### src/rtl/oc_wired_and_arbiter_pkg.sv
// Shared types and helpers for the open-collector bit-serial arbiter.
// The lowest-set-bit helper works on a fixed-width vector so it can be used for any channel count.
package oc_arb_pkg;

  typedef enum logic [1:0] {
    IDLE = 2'd0,
    ARB  = 2'd1,
    DONE = 2'd2
  } arb_state_e;

  localparam int MAX_CH = 64;

  // Two's-complement trick: v & -v isolates the lowest set bit.
  function automatic logic [MAX_CH-1:0] lowest_onehot(input logic [MAX_CH-1:0] v);
    return v & (~v + MAX_CH'(1));
  endfunction

endpackage

### src/rtl/oc_wired_and_arbiter_if.sv
// Request/result bundle of the wired-AND arbiter.
// The master side issues rounds; the slave side is the arbiter.
interface oc_wired_and_arbiter_if #(
  parameter int N_CH   = 3,
  parameter int WORD_W = 8
);
  logic                   start;
  logic [N_CH-1:0]        req;
  logic [N_CH*WORD_W-1:0] word;
  logic                   busy;
  logic                   line_o;
  logic [N_CH-1:0]        alive;
  logic [N_CH-1:0]        grant;
  logic [WORD_W-1:0]      win_word;
  logic                   done;

  modport master (
    output start, req, word,
    input  busy, line_o, alive, grant, win_word, done
  );

  modport slave (
    input  start, req, word,
    output busy, line_o, alive, grant, win_word, done
  );
endinterface

### src/rtl/oc_wired_and_arbiter_line.sv
// Open-collector line model: any enabled driver sending 0 pulls the shared line low.
module oc_wired_and #(
  parameter int N = 3
) (
  input  logic [N-1:0] drive,
  input  logic [N-1:0] en,
  output logic         line
);
  assign line = &(drive | ~en);
endmodule

### src/rtl/oc_wired_and_arbiter.sv
// Bit-serial arbiter over a shared wired-AND line, MSB first; lowest word wins,
// ties resolved toward the lowest channel index.
module oc_wired_and_arbiter
  import oc_arb_pkg::*;
#(
  parameter  int N_CH   = 3,
  parameter  int WORD_W = 8,
  localparam int CNT_W  = $clog2(WORD_W + 1)
) (
  input  logic                  clk,
  input  logic                  rst_n,
  oc_wired_and_arbiter_if.slave bus
);

  arb_state_e        state_reg, state_next;
  logic [CNT_W-1:0]  bit_cnt_reg;
  logic [N_CH-1:0]   alive_reg;
  logic [N_CH-1:0]   msb;
  logic [WORD_W-1:0] win_word_reg;
  logic              line_reg;
  logic              line;
  logic              load;
  logic              last_bit;
  logic [MAX_CH-1:0] grant_wide;
  logic              unused_grant_hi;

  assign load     = (state_reg == IDLE) && bus.start && (|bus.req);
  assign last_bit = (bit_cnt_reg == CNT_W'(WORD_W - 1));

  always_ff @(posedge clk or negedge rst_n) begin
    if (!rst_n) state_reg <= IDLE;
    else        state_reg <= state_next;
  end

  always_comb begin
    state_next = state_reg;
    unique case (state_reg)
      IDLE:    if (load) state_next = ARB;
      ARB:     if (last_bit) state_next = DONE;
      DONE:    state_next = IDLE;
      default: state_next = IDLE;
    endcase
  end

  // Each channel shifts its latched word out MSB first while the round runs.
  for (genvar gi = 0; gi < N_CH; gi++) begin : g_ch
    logic [WORD_W-1:0] sh_reg;

    always_ff @(posedge clk or negedge rst_n) begin
      if (!rst_n)                 sh_reg <= '0;
      else if (load)              sh_reg <= bus.word[gi*WORD_W +: WORD_W];
      else if (state_reg == ARB)  sh_reg <= sh_reg << 1;
    end

    assign msb[gi] = sh_reg[WORD_W-1];
  end

  // Dropped-out channels are disabled, which is the same as releasing the line.
  oc_wired_and #(.N(N_CH)) u_line (
    .drive (msb),
    .en    (alive_reg),
    .line  (line)
  );

  always_ff @(posedge clk or negedge rst_n) begin
    if (!rst_n) begin
      alive_reg    <= '0;
      bit_cnt_reg  <= '0;
      win_word_reg <= '0;
      line_reg     <= 1'b0;
    end else if (load) begin
      alive_reg   <= bus.req;
      bit_cnt_reg <= '0;
    end else if (state_reg == ARB) begin
      // A channel that released the line but sees it low has lost.
      alive_reg    <= alive_reg & ~(msb & {N_CH{~line}});
      win_word_reg <= (win_word_reg << 1) | WORD_W'(line);
      line_reg     <= line;
      bit_cnt_reg  <= bit_cnt_reg + 1'b1;
    end
  end

  assign grant_wide      = lowest_onehot(MAX_CH'(alive_reg));
  assign unused_grant_hi = ^grant_wide[MAX_CH-1:N_CH];

  assign bus.busy     = (state_reg != IDLE);
  assign bus.done     = (state_reg == DONE);
  assign bus.grant    = (state_reg == DONE) ? grant_wide[N_CH-1:0] : '0;
  assign bus.alive    = alive_reg;
  assign bus.win_word = win_word_reg;
  assign bus.line_o   = line_reg;

endmodule

### src/flat_wrapper.sv
// flat-port wrapper written by rule: the top's interface ports become plain ports
module oc_wired_and_arbiter_flat import oc_arb_pkg::*;
#(
  parameter  int N_CH   = 3,
  parameter  int WORD_W = 8,
  localparam int CNT_W  = $clog2(WORD_W + 1)
)
  (clk, rst_n, bus_start, bus_req, bus_word, bus_busy, bus_line_o, bus_alive, bus_grant, bus_win_word, bus_done);
  oc_wired_and_arbiter_if #(.N_CH(N_CH), .WORD_W(WORD_W)) bus_i ();
  input  logic clk;
  input  logic rst_n;
  input wire logic [$bits(bus_i.start)-1:0] bus_start;
  input wire logic [$bits(bus_i.req)-1:0] bus_req;
  input wire logic [$bits(bus_i.word)-1:0] bus_word;
  output wire logic [$bits(bus_i.busy)-1:0] bus_busy;
  output wire logic [$bits(bus_i.line_o)-1:0] bus_line_o;
  output wire logic [$bits(bus_i.alive)-1:0] bus_alive;
  output wire logic [$bits(bus_i.grant)-1:0] bus_grant;
  output wire logic [$bits(bus_i.win_word)-1:0] bus_win_word;
  output wire logic [$bits(bus_i.done)-1:0] bus_done;
  assign bus_i.start = bus_start;
  assign bus_i.req = bus_req;
  assign bus_i.word = bus_word;
  assign bus_busy = bus_i.busy;
  assign bus_line_o = bus_i.line_o;
  assign bus_alive = bus_i.alive;
  assign bus_grant = bus_i.grant;
  assign bus_win_word = bus_i.win_word;
  assign bus_done = bus_i.done;
  oc_wired_and_arbiter #(.N_CH(N_CH), .WORD_W(WORD_W)) u_core (.clk(clk), .rst_n(rst_n), .bus(bus_i));
endmodule
### config.mk
export PLATFORM = ihp-sg13g2
export DESIGN_NAME = oc_wired_and_arbiter_flat
export DESIGN_NICKNAME = d
export VERILOG_FILES = /design/src/rtl/oc_wired_and_arbiter_pkg.sv /design/src/rtl/oc_wired_and_arbiter_if.sv /design/src/rtl/oc_wired_and_arbiter_line.sv /design/src/rtl/oc_wired_and_arbiter.sv /design/src/flat_wrapper.sv
export SDC_FILE = /design/constraint.sdc
export NUM_CORES = 1
export LEC_CHECK = 0
export BUFFER_PORTS_ARGS = -buffer_cell sg13g2_buf_2
export CAP_MARGIN = 20
export CORE_ASPECT_RATIO = 1.4
export CORE_MARGIN = 22
export CORE_UTILIZATION = 50
export DETAILED_ROUTE_END_ITERATION = 12
export PLACE_DENSITY = 0.75
export RECOVER_POWER = 100
export SYNTH_ARGS = -nofsm -noshare
export SYNTH_HDL_FRONTEND = slang
export SYNTH_HIERARCHICAL = 1
export SYNTH_SLANG_ARGS = --single-unit
export TNS_END_PERCENT = 5
### constraint.sdc
create_clock -name clk -period 1.32 [get_ports clk]
set_clock_uncertainty 0.15 [all_clocks]
set_input_delay 0.132 -clock clk [delete_from_list [all_inputs] [get_ports clk]]
set_output_delay 0.132 -clock clk [all_outputs]
set_load 0.1 [all_outputs]
### Word-level counts from Yosys, hierarchy flattened

Cells that the tools add are included.

* bits in registers: 42
* latch bits: 0
* bits in writable memories: 0
* ROM bits: 0
* input port bits: 30
* output and inout port bits: 17
* logic and storage cells: 48
* memories kept: 0

* $add $sub $neg: 2
* multiply operators: 0
* divide/modulo/power cells: 0
* magnitude comparators: 0
* equality and inequality tests: 5
* shift operators: 0
* multiplexer cells: 14
* bitwise gates (word level): 10
* reductions and logical operators: 9

Operator list (number)
* 8-bit 2-to-1 mux: 6
* 3-bit bitwise AND: 3
* 3-bit 2-to-1 mux: 3
* 3-bit inverter: 3
* 4-bit 2-to-1 mux: 2
* 8-bit by 1-bit OR with 8-bit output: 1
* 4-bit by 1-bit adder with 4-bit output, second input constant: 1
* 4-bit by 3-bit == test with 1-bit output, second input constant: 1
* 2-bit 2-to-1 mux: 2
* 2-bit by 1-bit inequality test with 1-bit output, second input constant: 2
* 2-bit case mux with 2 select lines: 1
* 2-bit AND reduction: 2
* 2-bit nonzero test: 2
* 3-bit by 1-bit adder with 3-bit output, second input constant: 1
* 3-bit OR: 1
* 3-bit AND reduction: 1
* 3-bit OR reduction: 1
* 2-bit by 1-bit == test with 1-bit output, second input constant: 1
* 2-bit == test, second input constant: 1
* 1-bit logical AND: 2
* 2-bit logical NOT: 1
* 1-bit inverter: 2

### Depth between registers and ports, before layout

Gate-level depths: netlist of run 1.

* word-level depth: 9
* mapped depth: 5
* depth with buffers taken out: 5

### Modules after synthesis

The synthesis of run 1 kept the hierarchy.

By module, submodules not included
* oc_wired_and_arbiter: times used 1, cells each 148, area each 3610.7 µm², seq. area each 2008.5 µm²
* oc_wired_and: times used 1, cells each 4, area each 36.3 µm², seq. area each 0.0 µm²

### Worst setup path before layout of run 1

OpenSTA, ideal clock, no wires.

* path kind: flip-flop to output port
* start: register u_core.alive_reg[2] (netlist: u_core/bus.alive[2])
* end: output port bus_grant[2]
* data arrival time: 1.832 ns
* required time: 1.038 ns
* slack: -0.794 ns
* cell stages (with the launch flop): 3
* buffers on the path: 0
* cells stage by stage: dfrbpq_1 -> inv_1 -> nor4_1

* longest elaborated chain between the ends: 4

Ends and longest elaborated chain
* start, declared: line oc_wired_and_arbiter.sv:17 `logic [N_CH-1:0] alive_reg;`
* start signal, assigned: line oc_wired_and_arbiter.sv:72 `alive_reg <= bus.req;`
* start signal, assigned: line oc_wired_and_arbiter.sv:76 `alive_reg <= alive_reg & ~(msb & {N_CH{~line}});`
* 3-bit inverter: line oc_wired_and_arbiter_pkg.sv:15 `return v & (~v + MAX_CH'(1));`
* 3-bit by 1-bit adder with 3-bit output: line oc_wired_and_arbiter_pkg.sv:15
* 3-bit bitwise AND *: line oc_wired_and_arbiter_pkg.sv:15
* 3-bit 2-to-1 mux *: line oc_wired_and_arbiter.sv:88 `assign bus.grant = (state_reg == DONE) ? grant_wide[N_CH-1:0] : '0;`
* end, declared: line flat_wrapper.sv:18 `output wire logic [$bits(bus_i.grant)-1:0] bus_grant;`

Mark *: on every way between the ends. The rest lies on a longest branch, timed or not.

### Worst setup path after layout of run 1

* start: register u_core.state_reg[0]
* end: register u_core.g_ch[1].sh_reg[5]

* longest elaborated chain between the ends: 4
* elaborated cells between the ends (all ways): 6
* classes of those cells: eq/ne (1); mux (1); reduce/logical (4)

Ends and longest elaborated chain
* start, declared: line oc_wired_and_arbiter.sv:15 `arb_state_e state_reg, state_next;`
* start signal, assigned: line oc_wired_and_arbiter.sv:32 `else state_reg <= state_next;`
* 2-bit logical NOT: line oc_wired_and_arbiter.sv:27 `assign load = (state_reg == IDLE) && bus.start && (|bus.req);`
* 1-bit logical AND (2 in a row): line oc_wired_and_arbiter.sv:27
* 8-bit 2-to-1 mux / 2-bit nonzero test (equally long branches)
* end signal, assigned: line oc_wired_and_arbiter.sv:51 `else if (load) sh_reg <= bus.word[gi*WORD_W +: WORD_W];`
* end signal, assigned: line oc_wired_and_arbiter.sv:52 `else if (state_reg == ARB) sh_reg <= sh_reg << 1;`
* end, declared: line oc_wired_and_arbiter.sv:47 `logic [WORD_W-1:0] sh_reg;`

Parallel ways exist; a longest one is shown, timed or not.
A chain may end at the register's enable or synchronous reset.

==> flow_summary.json, run 1 <==
{
  "status": "finished clean",
  "tritoncts": "built",
  "n_fill_cell": 327,
  "clockPowerShare": 0.105,
  "leakagePower_nw": 188,
  "h-tree-depth": 3,
  "drv_fanout": 0,
  "syn_area_per_cell_um2": 24.0,
  "synth_cell_types": 27,
  "routed_wl_um": 6860,
  "p_comb_frac": 0.399,
  "clock_sinks": 41,
  "syn_area_um2": 3650,
  "path_buf_inv": 1,
  "hold_viol_final": 0,
  "ys_warn_count": 5,
  "swShare": 0.318,
  "cts_buffer_depth": 2,
  "drt_iter0_markers": 79,
  "clk_latency_ns": 0.23,
  "synthesis.nets": 182,
  "post-dp-hpwl_um": 5030,
  "crit_top_cell": "mux2_1",
  "ant_nets": 0,
  "internal_power_w": 0.00369,
  "post-route-period-util": 0.944,
  "synth_ff_type": "dfrbpq_1",
  "cp_max_fo": 8,
  "fmax_ghz": 0.803,
  "seqCellArea_um2": 2010,
  "crit_family": "multiplexers",
  "yosysMostFrequentCell": "mux2_1",
  "critical-path-max-stage-delay_ns": 0.23,
  "crit_chain": "nor2b_1 -> buf_2 -> mux2_1 -> mux2_1",
  "rows": 26,
  "power_frac_seq": 0.496,
  "grt_usage": 0.0600,
  "antenna_found_initial": 0,
  "postCtsSetupRepairBufs": 0,
  "worst_pin_slew_ns": 0.426,
  "crit_type": "reg -> reg",
  "num_vias": 1454,
  "maxCapViolCount": 0,
  "start_util": 0.515,
  "io_pins": 47,
  "wl_metal3_um": 2580,
  "numCtsBuffers": 9,
  "first_pass_iters": 4,
  "post-route-util": 0.661,
  "highest-signal-layer": "Metal4",
  "net-switching-power_w": 0.00172,
  "wl_metal2_um": 4210,
  "finalSetupViolations": 0,
  "cp_slowest_cell": "dfrbpq_1",
  "final_nets": 278,
  "netlist.area_leader.share": 0.551,
  "die_h_um": 145,
  "multi_input_area_um2": 1400,
  "routed_via_density": 5.75,
  "place.gp.congestion": 0.505,
  "die_x_um": 116,
  "synthTopCellsByArea": "dfrbpq_1, mux2_1, mux2_2",
  "drive_above_1_share": 0.245,
  "crit_path_end_kind": "flip-flop",
  "yosys.area.top_type": "dfrbpq_1",
  "clk_pin_slew_ns": 0.04,
  "wl_per_cell_um": 27.1,
  "insertedDiodeCount": 0,
  "grt_pass1_vias": 1585,
  "synthTopCellsByCount": "mux2_1, dfrbpq_1, o21ai_1, inv_1, mux2_2",
  "powerDensity_nw_per_um2": 1150,
  "ys_seq_area_frac": 0.551,
  "dieArea_um2": 16900,
  "tapCellCount": 0,
  "area_delta_synth_final_pct": 28.3,
  "core_area_um2": 7080,
  "synth-seq-cells": 41,
  "power.total_w": 0.00540,
  "grt_pass1_wl_um": 10900,
  "drc": 0,
  "period_needed_ns": 1.25,
  "rsz0062_at_grt": "no",
  "slew_violations": 0,
  "route.metal4.wl_um": 64,
  "cts_root_buffer": "buf_4",
  "largest_register_ff_count": 24,
  "place.port_buffers": 46,
  "grt_max_degree": 9,
  "critPathLaunchType": "flip-flop",
  "grt-ovfl-total": 0,
  "required_ns": 1.29,
  "slew_headroom": 0.830,
  "ir_drop_v": 0.00620,
  "syn_inst": 152,
  "min_path_type": "in -> reg",
  "cp.arrival_ns": 1.21
}
[layout make-up]
type / count / area share
Sequential cell: 41 / 0.430
Multi-Input combinational cell: 94 / 0.300
Timing Repair Buffer: 95 / 0.225
Clock buffer: 9 / 0.0279
Inverter: 7 / 0.00853
Clock inverter: 7 / 0.00814
[routing by layer]
metal	up-vias	track usage
Metal3	14	0.0791
Metal1	765	-
Metal5	-	0
Metal2	675	0.173
Metal4	0	0.000843
[power by group through the flow]
stage,combinational [W],clock [W],sequential (W)
finish,0.00216,0.000566,0.00268
global route,0.00229,0.000626,0.00272
CTS,0.00222,0.000579,0.00269
detailed placement,0.00214,0,0.00270
global placement,0.00210,0,0.00269
floorplan,0.00136,0,0.00316
[worst min-delay path, stage by stage]
cell and delay (ns):
buf_2 0.07, and3_1 0.14, a21oi_1 0.06
[final timing paths]
| kind | start | endpoint | slack [ns] | cells after the start |
|---|---|---|---|---|
| min in group asynchronous | rst_n | u_core/g_ch[1].sh_reg[3]$_DFFE_PN0P_ | 0.43 | 2 |
| max | u_core/state_reg[0]$_DFFE_PN0P_ | u_core/g_ch[1].sh_reg[5]$_DFFE_PN0P_ | 0.07 | 4 |
| min reg2reg | u_core/bus.win_word[7]$_DFFE_PN0P_ | u_core/bus.win_word[7]$_DFFE_PN0P_ | 0.17 | 1 |
| max in group asynchronous | rst_n | u_core/g_ch[2].sh_reg[5]$_DFFE_PN0P_ | 0.20 | 4 |
| max reg2reg | u_core/state_reg[0]$_DFFE_PN0P_ | u_core/g_ch[1].sh_reg[5]$_DFFE_PN0P_ | 0.07 | 4 |
| min | bus_start | u_core/bit_cnt_reg[2]$_DFFE_PN0P_ | 0.09 | 3 |
[metrics by stage]
| stage | worst slack [ns] | instances | hold slack [ns] | area [um2] | TNS (ns) |
|---|---|---|---|---|---|
| finish | 0.0744 | 253 | 0.0921 | 4680 | 0 |
| global route | 0.00106 | 253 | 0.0759 | 4680 | 0 |
| CTS | 0.0143 | 253 | 0.0808 | 4680 | 0 |
| detailed placement | 0.0419 | 207 | 0.160 | 4020 | 0 |
| global placement | 0.0900 | 207 | 0.152 | 4020 | 0 |
| floorplan | -0.0365 | 152 | 0.0790 | 3670 | -0.0365 |
[cell families (layout without fill, tap and decap cells)]
kind of cell,after synthesis,count (layout),synth area share
AO/OA/AOI/OAI,11,11,0.0289
AND/OR/NAND/NOR,27,27,0.0711
flip-flops,41,41,0.551
multiplexers,54,54,0.272
XOR/XNOR,2,2,0.00796
buffers and inverters,17,118,0.0697
[cells in the final DEF, fill, tap and decap left out]
cell type      synthesis  routed
a21oi_1                3       3
a221oi_1               1       1
and2_1                 4       3
and2_2                 0       1
and3_1                 1       1
buf_1                  2      26
buf_2                  1      37
buf_4                  2      10
buf_8                  3       1
dfrbpq_1              41      38
dfrbpq_2               0       3
dlygate4sd3_1          0      30
inv_1                  6      13
inv_2                  1       1
mux2_1                48      48
mux2_2                 6       6
nand2_1                2       2
nand2b_1               4       4
nand3_1                4       4
nand3b_1               1       1
nor2_1                 2       2
nor2_2                 1       1
nor2b_1                3       3
nor3_2                 0       1
nor4_2                 0       1
o21ai_1                7       7
or3_1                  3       3
xnor2_1                1       1
xor2_1                 1       1
[repair_timing]
item | CTS | global route
gates resized for setup | 0 | 4
hold endpoints to repair | 30 | 0
endpoints found under the setup margin | 0 | 8
hold buffers | 30 | 0
No activity file was read; power rests on OpenSTA's default activity.
==> run 2: changes to the inputs <==
--- a/config.mk
+++ b/config.mk
@@ -11,6 +11,7 @@
 export CORE_MARGIN = 22
 export CORE_UTILIZATION = 50
 export DETAILED_ROUTE_END_ITERATION = 12
+export HOLD_SLACK_MARGIN = 0.1
 export PLACE_DENSITY = 0.75
 export RECOVER_POWER = 100
 export SYNTH_ARGS = -nofsm -noshare
==> run 2 against run 1 <==
  * Core utilization up 0.10 points
  * Highest routed layer unchanged
  * Flip-flop and latch count stayed put
  * Power hardly changed
  * Non-clock buffer count grew 1
  * Largest cell class unchanged
==> flow_summary.json, run 2 (same netlist as run 1, synthesis figures left out) <==
{
  "grt-ovfl-total": 0,
  "ant_nets": 0,
  "route.metal4.wl_um": 58,
  "rows": 26,
  "crit_type": "reg -> reg",
  "hold_depth": 1,
  "grt_pass1_wl_um": 10900,
  "crit_path_end_kind": "flip-flop",
  "postCtsSetupRepairBufs": 0,
  "final_nets": 279,
  "reg2reg_slack_ns": 0.07,
  "insertedDiodeCount": 0,
  "finalInstanceArea_um2": 4690,
  "power.total_w": 0.00540,
  "cp_max_fo": 8,
  "post-dp-hpwl_um": 5030,
  "hold_viol_final": 0,
  "antenna_found_initial": 0,
  "dieArea_um2": 16900,
  "area_delta_synth_final_pct": 28.5,
  "cts_buffer_depth": 2,
  "core_area_um2": 7080,
  "h-tree-depth": 3,
  "rsz0062_at_grt": "yes",
  "start_util": 0.515,
  "dp_slack_ns": 0.0419,
  "clk_pin_slew_ns": 0.04,
  "final_cell_mix": "mux2_1, dfrbpq_1, buf_2",
  "min_path_type": "reg -> reg",
  "min_from": "u_core/bus.win_word[7]$_DFFE_PN0P_",
  "cp.arrival_ns": 1.21,
  "ff2ff_path_depth": 4,
  "largest_register_ff_count": 24,
  "place.gp.congestion": 0.505,
  "die_x_um": 116,
  "required_ns": 1.28,
  "n_fill_cell": 327,
  "min_to": "u_core/bus.win_word[7]$_DFFE_PN0P_",
  "wl_per_cell_um": 27.1,
  "leakagePower_nw": 188,
  "postPlaceCellArea_um2": 4020,
  "layout_commonest_cell": "mux2_1",
  "maxCapViolCount": 0,
  "drive_above_1_share": 0.244,
  "wl_metal2_um": 4220,
  "cts_root_buffer": "buf_4",
  "powerDensity_nw_per_um2": 1150,
  "slew_headroom": 0.830,
  "wl_metal3_um": 2590,
  "die_h_um": 145,
  "critPathLaunchType": "flip-flop",
  "routed_wl_um": 6870,
  "rr_endpoint": "u_core/g_ch[1].sh_reg[5]$_DFFE_PN0P_",
  "drt_iter0_markers": 70,
  "finalSetupViolations": 0,
  "fmax_ghz": 0.799,
  "r2r_start": "u_core/state_reg[0]$_DFFE_PN0P_",
  "tapCellCount": 0,
  "grt_max_degree": 9,
  "tritoncts": "built",
  "status": "finished clean",
  "post-route-util": 0.662,
  "drc": 0,
  "worst_hold_slack_ns": 0.170,
  "setup_ws_ns": 0.0690,
  "slew_violations": 0,
  "place.port_buffers": 46,
  "routed_via_density": 5.69,
  "post-route-period-util": 0.948,
  "grt_pass1_vias": 1596,
  "crit_start": "u_core/state_reg[0]$_DFFE_PN0P_",
  "first_pass_iters": 4,
  "highest-signal-layer": "Metal4",
  "num_vias": 1446,
  "clock_sinks": 41,
  "worst_pin_slew_ns": 0.426,
  "grt_usage": 0.0600,
  "numCtsBuffers": 9,
  "clk_latency_ns": 0.23,
  "ir_drop_v": 0.00622,
  "drv_fanout": 0,
  "period_needed_ns": 1.25,
  "io_pins": 47
}
-- run 2: where the power goes --
| part | switching [W] | internal, W | total, W |
|---|---|---|---|
| combinational | 0.00119 | 0.000971 | 0.00216 |
| sequential | 0.000230 | 0.00245 | 0.00268 |
| clock | 0.000297 | 0.000266 | 0.000564 |
-- run 2: what timing repair did --
action,CTS,global route
resized for setup,0,3
hold endpoints to repair,34,0
hold buffers,31,0
endpoints found under the setup margin,0,8
-- run 2: layout make-up --
class / instances / area, um2 / share of cell area
inverter: 7 / 39.9 / 0.00852
sequential: 41 / 2010 / 0.430
multi-input combinational: 94 / 1400 / 0.300
timing repair buffer: 96 / 1060 / 0.226
clock buffer: 9 / 131 / 0.0279
clock inverter: 7 / 38.1 / 0.00813
-- run 2: through the flow --
stage,cells,TNS [ns]
2_1_floorplan,152,-0.0365
3_3_place_gp,207,0
3_5_place_dp,207,0
4_1_cts,254,0
5_1_grt,254,-0.0205
6_report,254,0
-- run 2: per-layer routing --
layer   GRT usage  vias up
Metal1          -      764
Metal2      0.172      670
Metal3     0.0797       12
Metal4   0.000843        0
Metal5          0        -
-- run 2: how the worst max path moves through the flow --
stage	end	depth (start not counted)
2_1_floorplan	bus_grant[2]	2
6_report	u_core/g_ch[1].sh_reg[5]$_DFFE_PN0P_	4
4_1_cts	bus_grant[2]	3
3_5_place_dp	u_core/g_ch[2].sh_reg[0]$_DFFE_PN0P_	6
5_1_grt	bus_grant[2]	3
3_3_place_gp	u_core/g_ch[2].sh_reg[4]$_DFFE_PN0P_	6
-- run 2: critical path, cell delays in order, from the launching register on --
cell and delay (ns):
dfrbpq_1 0.24, nor2b_1 0.23, buf_2 0.21, mux2_1 0.19, mux2_1 0.12
==> run 3: changes to the inputs <==
--- a/config.mk
+++ b/config.mk
@@ -13,7 +13,6 @@
 export DETAILED_ROUTE_END_ITERATION = 12
 export HOLD_SLACK_MARGIN = 0.1
 export PLACE_DENSITY = 0.75
-export RECOVER_POWER = 100
 export SYNTH_ARGS = -nofsm -noshare
 export SYNTH_HDL_FRONTEND = slang
 export SYNTH_HIERARCHICAL = 1
==> run 3 against run 2 <==
  * Cell count stayed put
  * Largest cell class unchanged
  * Hold slack improved by 0.0021 ns
  * Power up 0.80%
  * Global-route usage did not move
  * Critical path depth shrank 1
  * Register-to-register slack about the same
  * Core utilization up 0.36 points
  * Via count decreased by 0.14%
  * Highest routed layer unchanged
  * Clock-buffer cell count stayed put
  * Routed wire length up 0.22%
  * Die area unchanged
==> flow_summary.json, run 3 (same netlist as run 1, synthesis figures left out) <==
{
  "grt_max_degree": 9,
  "crit_type": "reg -> out",
  "reg2reg_slack_ns": 0.07,
  "grt-ovfl-total": 0,
  "hold_viol_final": 0,
  "place.gp.congestion": 0.505,
  "crit_path_end_kind": "primary output",
  "status": "finished clean",
  "drive_above_1_share": 0.299,
  "fmax_ghz": 0.801,
  "slew_headroom": 0.873,
  "core_area_um2": 7080,
  "powerDensity_nw_per_um2": 1160,
  "net-switching-power_w": 0.00172,
  "cts_buffer_depth": 2,
  "rows": 26,
  "n_fill_cell": 321,
  "period_needed_ns": 1.25,
  "routed_wl_um": 6890,
  "first_pass_iters": 4,
  "postCtsSetupRepairBufs": 0,
  "layout_commonest_cell": "buf_2",
  "drt_iter0_markers": 80,
  "rsz0062_at_grt": "yes",
  "grt_pass1_vias": 1596,
  "leakagePower_nw": 188,
  "die_x_um": 116,
  "post-route-util": 0.666,
  "ant_nets": 0,
  "tapCellCount": 0,
  "dieArea_um2": 16900,
  "min_path_type": "reg -> reg",
  "p_comb_frac": 0.404,
  "insertedDiodeCount": 0,
  "post-route-period-util": 0.946,
  "routed_via_density": 5.69,
  "finalSetupViolations": 0,
  "drv_fanout": 0,
  "numCtsBuffers": 9,
  "final_nets": 279,
  "drc": 0,
  "h-tree-depth": 3,
  "clock_sinks": 41,
  "cp.arrival_ns": 0.97,
  "die_h_um": 145,
  "cp_max_fo": 5,
  "area_delta_synth_final_pct": 29.2,
  "worst_pin_slew_ns": 0.319,
  "io_pins": 47,
  "clockPowerShare": 0.103,
  "place.port_buffers": 46,
  "clk_pin_slew_ns": 0.04,
  "post-dp-hpwl_um": 5030,
  "grt_pass1_wl_um": 10900,
  "swShare": 0.315,
  "ir_drop_v": 0.00623,
  "tritoncts": "built",
  "start_util": 0.515,
  "wl_per_cell_um": 27.1,
  "clk_latency_ns": 0.23,
  "num_vias": 1444,
  "totalNegativeSetupSlack_ns": 0,
  "slew_violations": 0,
  "final_cell_mix": "buf_2, mux2_1, dfrbpq_1",
  "maxCapViolCount": 0,
  "largest_register_ff_count": 24,
  "power_frac_seq": 0.492,
  "critPathLaunchType": "flip-flop",
  "antenna_found_initial": 0,
  "internal_power_w": 0.00373,
  "grt_usage": 0.0600,
  "required_ns": 1.04,
  "cts_root_buffer": "buf_4"
}
run 3: changes by cell type in the layout (fill, tap and decap cells not counted):
cell,before,now
buf_1,26,12
buf_2,37,51
run 3: layout make-up:
cell class                      count  area [um2]  area share
Multi-Input combinational cell     94        1400       0.298
Inverter                            7        39.9     0.00847
Clock inverter                      7        38.1     0.00809
Sequential cell                    41        2010       0.427
Timing Repair Buffer               96        1090       0.230
Clock buffer                        9         131      0.0277
run 3: final timing paths:
path | startpoint | to | cells after the start
max in group asynchronous | rst_n | u_core/g_ch[2].sh_reg[5]$_DFFE_PN0P_ | 4
hold / removal | u_core/bus.win_word[7]$_DFFE_PN0P_ | u_core/bus.win_word[7]$_DFFE_PN0P_ | 1
setup reg to reg | u_core/state_reg[0]$_DFFE_PN0P_ | u_core/g_ch[1].sh_reg[5]$_DFFE_PN0P_ | 4
setup / recovery | u_core/state_reg[0]$_DFFE_PN0P_ | bus_grant[2] | 3
hold reg to reg | u_core/bus.win_word[7]$_DFFE_PN0P_ | u_core/bus.win_word[7]$_DFFE_PN0P_ | 1
min in group asynchronous | rst_n | u_core/g_ch[1].sh_reg[3]$_DFFE_PN0P_ | 2
run 3: what timing repair did:
item	CTS	global route
setup endpoints to repair	0	8
resized for setup	0	3
hold endpoints to repair	34	0
hold buffers	31	0
run 3: routing by layer:
| layer | wire length (um) | vias to the layer above | track usage |
|---|---|---|---|
| Metal4 | 52 | 0 | 0.000843 |
| Metal3 | 2600 | 8 | 0.0797 |
| Metal2 | 4230 | 673 | 0.172 |
| Metal1 | - | 763 | - |
| Metal5 | 0 | - | 0 |
run 3: power by group through the flow:
stage	Sequential [W]	Combinational, W	Clock, W
CTS	0.00269	0.00222	0.000579
global route	0.00273	0.00234	0.000626
finish	0.00268	0.00220	0.000563
global placement	0.00269	0.00210	0
floorplan	0.00316	0.00136	0
detailed placement	0.00270	0.00214	0
run 3: critical path: stages, from the launching register on:
cell and delay (ns):
dfrbpq_1 0.22, nand2b_1 0.17, nor4_2 0.15, buf_4 0.20
run 3: per-stage QoR:
stage	worst slack (ns)	hold slack (ns)	cell area [um2]	cells	total power, W
after CTS	0.0143	0.174	4700	254	0.00548
after detailed placement	0.0419	0.160	4020	207	0.00484
after global routing	-0.0205	0.182	4710	254	0.00569
after floorplan	-0.0365	0.0790	3670	152	0.00453
final	0.0710	0.172	4710	254	0.00545
after global placement	0.0900	0.152	4020	207	0.00478
